**src/rtl/fetch_unit.sv**
```systemverilog
// fetch_unit: instruction fetch front end with a 2-entry {pc, inst} buffer.
//   Issues at most one instruction-memory request at a time, buffers the
//   returned words in address order, and flushes on a branch/jump redirect.
//
// state | meaning
// IDLE  | no request outstanding; issue one if the buffer has room
// WAIT  | request outstanding; the ack data will be pushed
// DROP  | request outstanding but killed by a redirect; ack data is dropped
//
// Ports:
//   clk_i          master clock, rising edge
//   clear_n_i      synchronous active-low reset
//   imem_req_o     one-cycle request pulse to instruction memory
//   imem_addr_o    fetch address (the PC register), word aligned
//   imem_ack_i     one-cycle response strobe from instruction memory
//   imem_data_i    instruction word, valid with imem_ack_i
//   if_valid_o     buffer head holds an instruction for ID
//   if_inst_o      instruction at buffer head
//   if_pc_o        address of instruction at buffer head
//   id_ready_i     ID accepts the head entry this cycle
//   redirect_i     one-cycle branch/jump redirect
//   redirect_pc_i  new fetch address when redirect_i is high
module fetch_unit #(
  parameter logic [31:0] RESET_PC = 32'h0000_0000
) (
  input  logic        clk_i,
  input  logic        clear_n_i,
  output logic        imem_req_o,
  output logic [31:0] imem_addr_o,
  input  logic        imem_ack_i,
  input  logic [31:0] imem_data_i,
  output logic        if_valid_o,
  output logic [31:0] if_inst_o,
  output logic [31:0] if_pc_o,
  input  logic        id_ready_i,
  input  logic        redirect_i,
  input  logic [31:0] redirect_pc_i
);

  typedef enum logic [1:0] {
    S_IDLE = 2'd0,
    S_WAIT = 2'd1,
    S_DROP = 2'd2
  } state_e;

  state_e      state_q, state_d;
  logic [31:0] pc_q, pc_d;
  logic [1:0]  count_q, count_d;
  logic [31:0] pc0_q, pc0_d, inst0_q, inst0_d;
  logic [31:0] pc1_q, pc1_d, inst1_q, inst1_d;
  logic        push, pop;
  logic [1:0]  count_after_pop;

  // Fetch control and PC update.
  always_comb begin
    state_d    = state_q;
    pc_d       = pc_q;
    imem_req_o = 1'b0;
    push       = 1'b0;
    case (state_q)
      S_IDLE: begin
        // Requests are suppressed while reset is held so the bus stays quiet.
        if (!redirect_i && (count_q < 2'd2)) begin
          imem_req_o = clear_n_i;
          state_d    = S_WAIT;
        end
      end
      S_WAIT: begin
        if (imem_ack_i) begin
          state_d = S_IDLE;
          push    = !redirect_i;
        end else if (redirect_i) begin
          state_d = S_DROP;
        end
      end
      S_DROP: begin
        // A redirect keeps us here: the killed request is still in flight.
        if (imem_ack_i && !redirect_i) state_d = S_IDLE;
      end
      default: state_d = S_IDLE;
    endcase
    if (redirect_i) begin
      pc_d = {redirect_pc_i[31:2], 2'b00};
    end else if (push) begin
      pc_d = pc_q + 32'd4;
    end
  end

  // Two-entry buffer; entry 0 is always the head, entry 1 shifts down on pop.
  assign pop             = (count_q != 2'd0) && id_ready_i && !redirect_i;
  assign count_after_pop = count_q - {1'b0, pop};

  always_comb begin
    count_d = count_q;
    pc0_d   = pc0_q;
    inst0_d = inst0_q;
    pc1_d   = pc1_q;
    inst1_d = inst1_q;
    if (redirect_i) begin
      count_d = 2'd0;
    end else begin
      if (pop) begin
        pc0_d   = pc1_q;
        inst0_d = inst1_q;
      end
      if (push) begin
        if (count_after_pop == 2'd0) begin
          pc0_d   = pc_q;
          inst0_d = imem_data_i;
        end else begin
          pc1_d   = pc_q;
          inst1_d = imem_data_i;
        end
      end
      count_d = count_after_pop + {1'b0, push};
    end
  end

  always_ff @(posedge clk_i) begin
    if (!clear_n_i) begin
      state_q <= S_IDLE;
      pc_q    <= RESET_PC;
      count_q <= 2'd0;
      pc0_q   <= 32'd0;
      inst0_q <= 32'd0;
      pc1_q   <= 32'd0;
      inst1_q <= 32'd0;
    end else begin
      state_q <= state_d;
      pc_q    <= pc_d;
      count_q <= count_d;
      pc0_q   <= pc0_d;
      inst0_q <= inst0_d;
      pc1_q   <= pc1_d;
      inst1_q <= inst1_d;
    end
  end

  assign imem_addr_o = pc_q;
  assign if_valid_o  = (count_q != 2'd0);
  assign if_inst_o   = inst0_q;
  assign if_pc_o     = pc0_q;

endmodule

```
**config.mk**
```make
export PLATFORM = ihp-sg13g2
export DESIGN_NAME = fetch_unit
export DESIGN_NICKNAME = d
export VERILOG_FILES = /design/src/rtl/fetch_unit.sv
export SDC_FILE = /design/constraint.sdc
export NUM_CORES = 1
export LEC_CHECK = 0
export BUFFER_PORTS_ARGS = -buffer_cell sg13g2_buf_2
export CAP_MARGIN = 20
export CORE_MARGIN = 20
export CORE_UTILIZATION = 50
export DETAILED_ROUTE_END_ITERATION = 16
export PLACE_DENSITY = 0.75
export SLEW_MARGIN = 20
export SYNTH_ARGS = -nofsm -noshare
export SYNTH_HDL_FRONTEND = slang
export SYNTH_SLANG_ARGS = --single-unit
export TNS_END_PERCENT = 50
```
**constraint.sdc**
```tcl
create_clock -name clk_i -period 1.3 [get_ports clk_i]
set_clock_uncertainty 0.05 [all_clocks]
set_input_delay 0.065 -clock clk_i [delete_from_list [all_inputs] [get_ports clk_i]]
set_output_delay 0.065 -clock clk_i [all_outputs]
set_load 0.02 [all_outputs]
```
==> results of run 1 <==
## cells by family after synthesis
group                     share of synthesized area, %
and+or+nand+nor                                   24.5
buffers and inverters                             5.45
other                                           0.0991
DFF                                               53.5
xor gates and xnor gates                          2.38
AOI/OAI and AO/OA                                 14.0
## metrics by stage
stage          util (%)  instance area, um^2  power [mW]
6_report           74.5                21200        13.1
5_1_grt            74.5                21200        13.4
4_1_cts            73.2                20800        13.1
3_5_place_dp       63.9                18200        7.64
3_3_place_gp       63.9                18200        7.63
2_1_floorplan         -                15800        7.31
## registers in the layout, summed over array words and instances, names as in the netlist
name,flops
if_inst_o,32
if_pc_o,32
inst1_q,32
imem_addr_o,30
pc1_q,30
count_q,2
state_q,2
## layout make-up
class,count,area (um^2),area share [%]
Sequential cell,160,7840,37.1
Multi-Input combinational cell,618,6100,28.8
Timing Repair Buffer,410,4420,20.9
Clock buffer,51,1520,7.18
Tie cell,162,1180,5.56
Inverter,18,98.0,0.463
## cell usage after synthesis (all sizes together)
cell and n:
a21o 3, nand3 7, and4 1, a21oi 93, and2 16, tielo 1, nand2b 66, nor3 75
nor2b 117, xnor2 18, xor2 6, dfrbpq 160, nor4 8, nand3b 1, or3 2, a221oi 63
and3 3, nand2 77, o21ai 27, nor2 22, tiehi 1, inv 18, buf 81, nand4 10
a22oi 1, or2 2
## timing repair
action / CTS / global route
pin swaps: 0 / 15
resized for setup: 2 / 50
hold buffers: 67 / 0
endpoints found under the hold margin: 98 / 0
endpoints found under the setup margin: 14 / 109
setup buffers: 0 / 17
## worst max-delay path by stage
stage                                   end  cells past startpoint
6_report          if_inst_o[3]$_SDFFE_PN0N_                      8
5_1_grt          if_inst_o[20]$_SDFFE_PN0N_                      8
4_1_cts        imem_addr_o[12]$_SDFFE_PN0P_                      6
3_5_place_dp     if_inst_o[20]$_SDFFE_PN0N_                      8
3_3_place_gp     if_inst_o[14]$_SDFFE_PN0N_                      8
2_1_floorplan  imem_addr_o[24]$_SDFFE_PN0P_                      6
## power by group through the flow
stage	Sequential (mW)	Combinational (mW)	Clock [mW]
floorplan	7.00	0.312	0
global placement	6.92	0.710	0
detailed placement	6.92	0.718	0
CTS	6.87	0.849	5.34
global route	6.87	0.962	5.58
finish	6.87	0.884	5.30
## routing by layer
metal / vias up / global-route usage, %
Metal4: 4 / 0.109
Metal5: - / 0
Metal1: 4104 / -
Metal2: 3614 / 26.9
Metal3: 274 / 15.3
## placed cells by master (no fill, tap or decap), types with 6 or more instances in the layout
master / count
xor2_1: 6
dfrbpq_1: 157
nand2b_1: 66
a21oi_1: 90
inv_1: 18
xnor2_1: 18
nand3_1: 7
nand2_1: 74
dlygate4sd3_1: 67
buf_1: 119
nand4_1: 10
buf_4: 12
nor3_1: 70
o21ai_1: 27
and2_1: 15
nor2b_1: 112
a221oi_1: 63
buf_16: 16
buf_8: 58
nor2_1: 19
tiehi: 160
buf_2: 189
## worst min-delay path: cells and delay by family
kind	cells	cell delay [ns]
buf+inv	2	0.44
compound gates	1	0.05
simple gates	1	0.03
==> impl_metrics.csv, run 1 <==
group,metric,value,unit
sta,final_max_slew_viol_count,0,
global_routing,grt_use_total,10.2,%
cells_and_area,diodes,0,
sta,tns,0,ns
clock_network,clock_sinks,160,
cells_and_area,drive_above_1_share,21.4,%
sta,slew_headroom,90.1,%
global_routing,grt_max_degree,17,
pwr,peakVddDrop,14200,uV
logic_synthesis,synth_cell_types,32,
die,die_x,211,um
critical_path,critPathBufInv,4,
die,rows,44,
pwr,p_int,10.9,mW
critical_path,crit_start,"count_q[0]$_SDFF_PP0_",
logic_synthesis,yosysSeqAreaShare,53.5,%
die,die-area,0.0446,mm^2
clock_network,cts_max_path_buffers,3,
cells_and_area,num-fill-cells,1223,
logic_synthesis,netlist_top_cells_area,"dfrbpq_1 54%, nor2b_1 7.2%, a221oi_1 6.2%",
critical_path,startpoint_type,"flop",
critical_path,slowest_stage,"dfrbpq_1",
worst_hold_path,min_path_type,"in -> reg",
logic_synthesis,netlist.area_leader.share,53.5,%
routing,drcViolationCount,0,
logic_synthesis,yosys_warnings,1,
placement,gp_congestion,0.535,
cells_and_area,fin_cells,1419,
cells_and_area,layout.nets,1488,
routing,via_per_inst,5.63,
critical_path,crit_path_end_kind,"flop",
placement,place_ws,-0.0228,ns
critical_path,reg2reg_to,"if_inst_o[3]$_SDFFE_PN0N_",
die,ios,167,
critical_path,critPathKind,"reg -> reg",
clock_network,clk_transition_reported_paths,0.03,ns
logic_synthesis,syn_inst,879,
worst_hold_path,hold_path.startpoint,"imem_data_i[7]",
critical_path,rr_startpoint,"count_q[0]$_SDFF_PP0_",
logic_synthesis,ys_seq_elements,160,
clock_network,cts_root_buf,"buf_8",
routing,drt-total-wl,35.6,mm
critical_path,crit_path_max_incr_delay,0.19,ns
routing,drt_iter0_markers,427,
pwr,power_frac_seq,52.6,%
sta,setup_ws,0.0237,ns
sta,worst_pin_slew,0.248,ns
routing,drt-pass1-iter-count,5,
pwr,combPwrFrac,6.8,%
routing,metal2_length,19.3,mm
critical_path,r2r_setup_slack,0.02,ns
placement,dp_hpwl,25.5,mm
critical_path,cp_max_fo,8,
clock_network,cts_tree,"done",
critical_path,cpMostUsedCell,"buf_8",
placement,dpl.cell_count,1285,
critical_path,r2r_cells,8,
logic_synthesis,avgSynthCellArea,16.7,um^2
routing,wl_metal3,14.5,mm
sta,setup_violations,0,
sta,whs,0.194,ns
worst_hold_path,min_to,"inst1_q[7]$_SDFFE_PN0P_",
sta,fin_crit_sh,98.2,%
sta,fin_crit,1.28,ns
die,taps,0,
logic_synthesis,yosys.area.top_type,"dfrbpq_1",
critical_path,worst-endpoint-required,1.48,ns
sta,drv_fanout,1,
sta,hold_viol,0,
critical_path,crit_arrival,1.46,ns
flow_run,drv_cap,0,
run_status,status,"complete, but fails checks",
pwr,power.density,617,mW/mm^2
sta,rsz0062_at_grt,"yes",
pwr,p_clk_share,40.6,%
run_status,violations,"fanout limit",
die,initial_core_util,51.5,%
pwr,p_leak,619,nW
pwr,p_sw,2.16,mW
pwr,sw_frac_of_total,16.6,%
logic_synthesis,synth_area,0.0146,mm^2
clock_network,cts-htree-levels,5,
placement,port_buffers,162,
routing,vias,7996,
global_routing,antenna_found_initial,0,
routing,dr_wl_metal4,1.76,mm
critical_path,cp_top_family,"buffers and inverters",
die,die_y,211,um
global_routing,grt_pass1_wl,53.5,mm
worst_hold_path,hold_depth,4,
die,core,0.0284,mm^2
routing,ant_nets,0,
sta,fmax,784,MHz
clock_network,numCtsBuffers,49,
routing,top_layer,"Metal5",
clock_network,clkLatencyLatePin,0.37,ns
routing,wl_per_cell,25.1,um
global_routing,grt_overflow,0,
critical_path,cp_cell_sequence,"buf_1 > or2_1 > and3_2 > buf_8 > buf_8 > buf_2 > a221oi_1 > nor3_1",
global_routing,first_global_vias,7993,
cells_and_area,syn2layout_area_growth,44.5,%
Power figures use the tool's default switching activity.
==> inputs of run 2 (changes only) <==
Settings changed: CELL_PAD_IN_SITES_DETAIL_PLACEMENT set to 0, CELL_PAD_IN_SITES_GLOBAL_PLACEMENT set to 2, CORE_UTILIZATION 50 to 33.
==> run 2 against run 1 <==
Net effect: largest power group unchanged; the flow still finishes with violations (fanout limit); largest cell class unchanged; non-clock buffer count increased by 5; wire length decreased by 2.2%; via count decreased by 6.9%; die area increased by 41%; combinational power decreased by 2.5%; global-route usage decreased by 2.9 points; sequential cell count unchanged.
==> impl_metrics.csv, run 2 (same netlist as run 1, synthesis figures left out) <==
group,metric,value,unit
cells_and_area,layout.nets,1493,
routing,drt-total-wl,34.8,mm
sta,slew_headroom,91.0,%
die,rows,55,
routing,ant_nets,0,
sta,fin_crit,1.25,ns
flow_run,drv_cap,0,
critical_path,rr_startpoint,"state_q[1]$_SDFFE_PN0P_",
clock_network,clock_sinks,160,
sta,drv_fanout,1,
placement,dp_hpwl,27.0,mm
critical_path,crit_arrival,1.44,ns
global_routing,grt_overflow,0,
clock_network,clkLatencyLatePin,0.37,ns
die,die_y,251,um
run_status,violations,"fanout limit",
clock_network,cts_tree,"done",
global_routing,grtUsagemetal3,12.0,%
critical_path,critPathKind,"reg -> reg",
sta,setup_violations,0,
pwr,power.density,601,mW/mm^2
global_routing,grt_use_total,7.35,%
critical_path,r2r_cells,7,
critical_path,startpoint_type,"flop",
cells_and_area,mostFrequentLayoutCell,"buf_2",
global_routing,grtUsagemetal2,18.0,%
placement,dpl.cell_count,1294,
global_routing,first_global_vias,7988,
global_routing,grtUsagemetal4,0,%
global_routing,antenna_found_initial,0,
routing,wl_per_cell,24.4,um
sta,rsz0062_at_grt,"yes",
clock_network,cts-htree-levels,5,
die,die_x,251,um
cells_and_area,diodes,0,
global_routing,grt_max_degree,17,
die,core,0.0437,mm^2
routing,via_per_inst,5.23,
routing,drt_iter0_markers,308,
sta,fmax,802,MHz
routing,drt-pass1-iter-count,4,
placement,gp_congestion,0.514,
cells_and_area,drive_above_1_share,22.5,%
placement,place_ws,-0.00558,ns
cells_and_area,fin_cells,1424,
die,ios,167,
die,die-area,0.0628,mm^2
sta,setup_ws,0.0525,ns
pwr,peakVddDrop,11600,uV
worst_hold_path,min_path_type,"in -> reg",
critical_path,cp_max_fo,6,
sta,final_max_slew_viol_count,0,
run_status,status,"complete, but fails checks",
global_routing,busiest_layer,"Metal2",
die,taps,0,
cells_and_area,syn2layout_area_growth,48.2,%
die,initial_core_util,33.5,%
critical_path,reg2reg_to,"imem_addr_o[20]$_SDFFE_PN0P_",
sta,fin_crit_sh,96.0,%
routing,drcViolationCount,0,
placement,port_buffers,162,
cells_and_area,final_core_util,49.7,%
sta,worst_pin_slew,0.227,ns
sta,hold_viol,0,
critical_path,r2r_setup_slack,0.05,ns
clock_network,cts_max_path_buffers,3,
global_routing,grt_pass1_wl,53.1,mm
critical_path,worst-endpoint-required,1.50,ns
clock_network,numCtsBuffers,49,
critical_path,crit_start,"state_q[1]$_SDFFE_PN0P_",
critical_path,crit_path_end_kind,"flop",
pwr,finalPower,13.0,mW
clock_network,cts_root_buf,"buf_8",
cells_and_area,final_cell_mix,"184 x buf_2, 160 x tiehi, 158 x dfrbpq_1",
critical_path,cp-endpoint,"imem_addr_o[20]$_SDFFE_PN0P_",
routing,vias,7442,
clock_network,clk_transition_reported_paths,0.03,ns
pwr,p_leak,1520,nW
==> run 2: cell types whose count changed in the layout (fill, tap and decap cells not counted), sizes merged <==
cell	previous run	this run
buf	394	397
dlygate4sd3	67	69
==> run 2: area by class of cell <==
class	count	area, um^2
fill	2577	22000
sequential	160	7840
multi-input combinational	618	6150
timing repair buffer	415	4920
clock buffer	51	1520
tie	162	1180
inverter	18	98.0
==> run 2: what timing repair did <==
item / CTS / global route
endpoints found under the hold margin: 98 / 0
setup buffers: 0 / 10
setup endpoints to repair: 2 / 86
pin swaps: 1 / 8
resized for setup: 1 / 58
hold buffers: 69 / 0
==> run 2: power by group <==
part,switching [mW],internal (mW)
Sequential,0.0476,6.82
Clock,1.65,3.66
Combinational,0.454,0.407
==> run 2: worst min path at each step <==
stage	startpoint	to	slack [ns]	depth (start not counted)
after floorplan	redirect_pc_i[29]	imem_addr_o[29]$_SDFFE_PN0P_	0.12	2
after global placement	imem_data_i[26]	inst1_q[26]$_SDFFE_PN0P_	0.19	3
after detailed placement	imem_data_i[26]	inst1_q[26]$_SDFFE_PN0P_	0.20	3
after CTS	imem_data_i[26]	inst1_q[26]$_SDFFE_PN0P_	0.17	4
after global routing	imem_data_i[6]	inst1_q[6]$_SDFFE_PN0P_	0.18	4
final	imem_data_i[26]	inst1_q[26]$_SDFFE_PN0P_	0.20	4
==> run 2: stage by stage <==
step | hold slack [ns] | setup TNS [ns] | cell area [um^2]
after floorplan | 0.118 | 0 | 15800
after global placement | 0.194 | 0 | 18500
after detailed placement | 0.197 | -0.00558 | 18500
after CTS | 0.169 | 0 | 21200
after global routing | 0.178 | -0.473 | 21700
final | 0.196 | 0 | 21700
==> run 2: routing by layer <==
layer	vias to the layer above	share of wire, %	wire length [um]
Metal5	-	0.040	14
Metal4	2	1.0	362
Metal3	67	46	15900
Metal2	3261	53	18500
Metal1	4112	-	-
==> run 2: worst max-delay path, stage by stage, from the launching register on <==
cell and delay, ns:
dfrbpq_1 0.18, nand3b_1 0.11, buf_2 0.11, or3_1 0.23
buf_8 0.12, nor3_1 0.13, xnor2_1 0.13, a21oi_1 0.07
==> inputs of run 3 (changes only) <==
Settings changed: CELL_PAD_IN_SITES_DETAIL_PLACEMENT 0 to 1, CELL_PAD_IN_SITES_GLOBAL_PLACEMENT 2 to 1, CORE_UTILIZATION 33 to 40, PLACE_DENSITY 0.75 to 0.76, SLEW_MARGIN 20 to not set.
Clock period 1.3 ns to 1 ns, I/O delays scaled along.
==> run 3 against run 2 <==
Net effect: the run ends with fanout limit, setup timing unresolved; first-iteration DRC count rose by 44%; die area decreased by 15%; clock-buffer cell count rose by 1; via count up 13%; sequential power is 30% higher; wire length increased by 32%; largest cell class unchanged; highest routed layer is now Metal4; sequential cell count is the same; worst setup slack got worse by 0.35 ns; non-clock buffer count up 43.
==> impl_metrics.csv, run 3 (same netlist as run 1, synthesis figures left out) <==
group,metric,value,unit
run_status,status,"complete, but fails checks",
run_status,violations,"fanout limit, setup timing",
global_routing,first_global_vias,8842,
clock_network,cts_max_path_buffers,3,
global_routing,grt_overflow,0,
clock_network,clock_sinks,160,
die,core,0.0354,mm^2
die,die-area,0.0535,mm^2
routing,drcViolationCount,0,
cells_and_area,syn2layout_area_growth,66.2,%
critical_path,cp_top_family,"simple AND/OR/NAND/NOR gates",
sta,setup_violations,158,
sta,rsz0062_at_grt,"yes",
pwr,power.density,717,mW/mm^2
placement,port_buffers,162,
cells_and_area,drive_above_1_share,39.3,%
routing,drt-pass1-iter-count,5,
critical_path,crit_arrival,1.49,ns
routing,metal2_length,27.4,mm
sta,drv_fanout,1,
pwr,p_leak,775,nW
global_routing,busiest_layer,"Metal2",
critical_path,critPathKind,"reg -> reg",
sta,fmax,772,MHz
sta,final_max_slew_viol_count,0,
routing,drt-total-wl,46.0,mm
die,rows,49,
routing,wl_metal3,17.2,mm
cells_and_area,diodes,0,
die,taps,0,
worst_hold_path,min_path_type,"in -> reg",
sta,fin_crit_sh,129,%
critical_path,cp_cell_sequence,"nand3b_1 > nor2_2 > nor2b_2 > buf_8 > buf_16 > buf_16 > nand2b_1 > a21oi_2",
pwr,peakVddDrop,8620,uV
critical_path,crit_path_max_incr_delay,0.18,ns
sta,worst_pin_slew,0.264,ns
sta,setup_ws,-0.295,ns
clock_network,cts-htree-levels,5,
clock_network,cts_tree,"done",
die,initial_core_util,41.4,%
cells_and_area,final_cell_mix,"202 x buf_2, 160 x tiehi, 140 x dfrbpq_1",
clock_network,cts_root_buf,"buf_8",
placement,gp_congestion,0.548,
die,ios,167,
critical_path,crit_path_end_kind,"flop",
critical_path,startpoint_type,"flop",
routing,via_per_inst,5.74,
global_routing,grtUsagemetal2,28.4,%
global_routing,grt_max_degree,17,
routing,dr_wl_metal4,1.33,mm
placement,dp_hpwl,29.3,mm
global_routing,grt_pass1_wl,64.8,mm
clock_network,clkLatencyLatePin,0.38,ns
cells_and_area,layout.nets,1536,
sta,hold_viol,0,
critical_path,worst-endpoint-required,1.20,ns
sta,fin_crit,1.29,ns
clock_network,clk_transition_reported_paths,0.03,ns
placement,place_ws,-0.357,ns
cells_and_area,mostFrequentLayoutCell,"buf_2",
sta,slew_headroom,89.5,%
sta,whs,0.0286,ns
clock_network,numCtsBuffers,49,
global_routing,grtUsagemetal3,14.4,%
global_routing,antenna_found_initial,0,
critical_path,cpMostUsedCell,"buf_16",
critical_path,critPathBufInv,3,
flow_run,drv_cap,0,
die,die_x,231,um
routing,ant_nets,0,
routing,vias,8430,
global_routing,grtUsagemetal4,0.300,%
global_routing,grt_use_total,10.4,%
routing,wl_per_cell,31.3,um
critical_path,slowest_stage,"dfrbpq_2",
critical_path,cp_max_fo,8,
routing,drt_iter0_markers,442,
die,die_y,231,um
==> run 3: cell count changes in the layout (fill, tap and decap cells not counted), moves of 37 or more <==
cell,previous run,this run
nand2_1,65,21
nor2b_1,116,66
nor3_2,1,38
nand2_2,12,56
nor2b_2,1,51
nor3_1,74,37
==> run 3: worst reg2reg max path, stage by stage, from the launching register on <==
cell	delay (ns)
dfrbpq_2	0.18
nand3b_1	0.18
nor2_2	0.13
nor2b_2	0.17
buf_8	0.12
buf_16	0.08
buf_16	0.08
nand2b_1	0.11
a21oi_2	0.09
==> run 3: path summary, 6_finish.rpt <==
path | slack (ns) | start | end | cells after the start
worst max-delay path | -0.29 | state_q[1]$_SDFFE_PN0P_ | pc1_q[18]$_SDFFE_PN0P_ | 8
worst min-delay path | 0.03 | redirect_i | state_q[1]$_SDFFE_PN0P_ | 4
worst max register to register | -0.29 | state_q[1]$_SDFFE_PN0P_ | pc1_q[18]$_SDFFE_PN0P_ | 8
worst min register to register | 0.24 | if_pc_o[0]$_SDFFE_PN0N_ | if_pc_o[0]$_SDFFE_PN0N_ | 2
==> run 3: power breakdown <==
| part | switching (mW) | total (mW) | internal [mW] |
|---|---|---|---|
| Clock | 2.31 | 7.09 | 4.78 |
| Sequential | 0.0679 | 8.95 | 8.88 |
| Combinational | 0.742 | 1.41 | 0.669 |
==> run 3: routing by layer <==
layer	up-vias	part of all wire, %
Metal1	4201	-
Metal3	199	37
Metal4	0	2.9
Metal5	-	0
Metal2	4030	60
==> run 3: timing repair <==
| action | 4_1_cts | 5_1_grt |
|---|---|---|
| hold buffers | 67 | 0 |
| resized for setup | 204 | 139 |
| endpoints found under the setup margin | 160 | 178 |
| setup buffers | 13 | 8 |
| pin swaps | 87 | 50 |
| endpoints found under the hold margin | 99 | 0 |
==> run 3: through the flow <==
step	power [mW]	cell area, um^2	cells	TNS [ns]	utilization, %
after global routing	17.9	24300	1468	-42.82	68.8
after floorplan	9.52	16100	1039	-17.27	-
after global placement	10.0	19100	1330	-26.41	54.0
after detailed placement	10.0	19100	1330	-43.07	54.0
after CTS	17.2	23400	1461	-25.35	66.2
final	17.5	24300	1468	-35.28	68.8
==> run 3: layout make-up <==
cell class | instances | area (um^2)
Fill cell | 2088 | 11100
Sequential cell | 160 | 7870
Multi-Input combinational cell | 618 | 6980
Timing Repair Buffer | 458 | 6680
Clock buffer | 52 | 1530
Tie cell | 162 | 1180
Inverter | 18 | 98.0
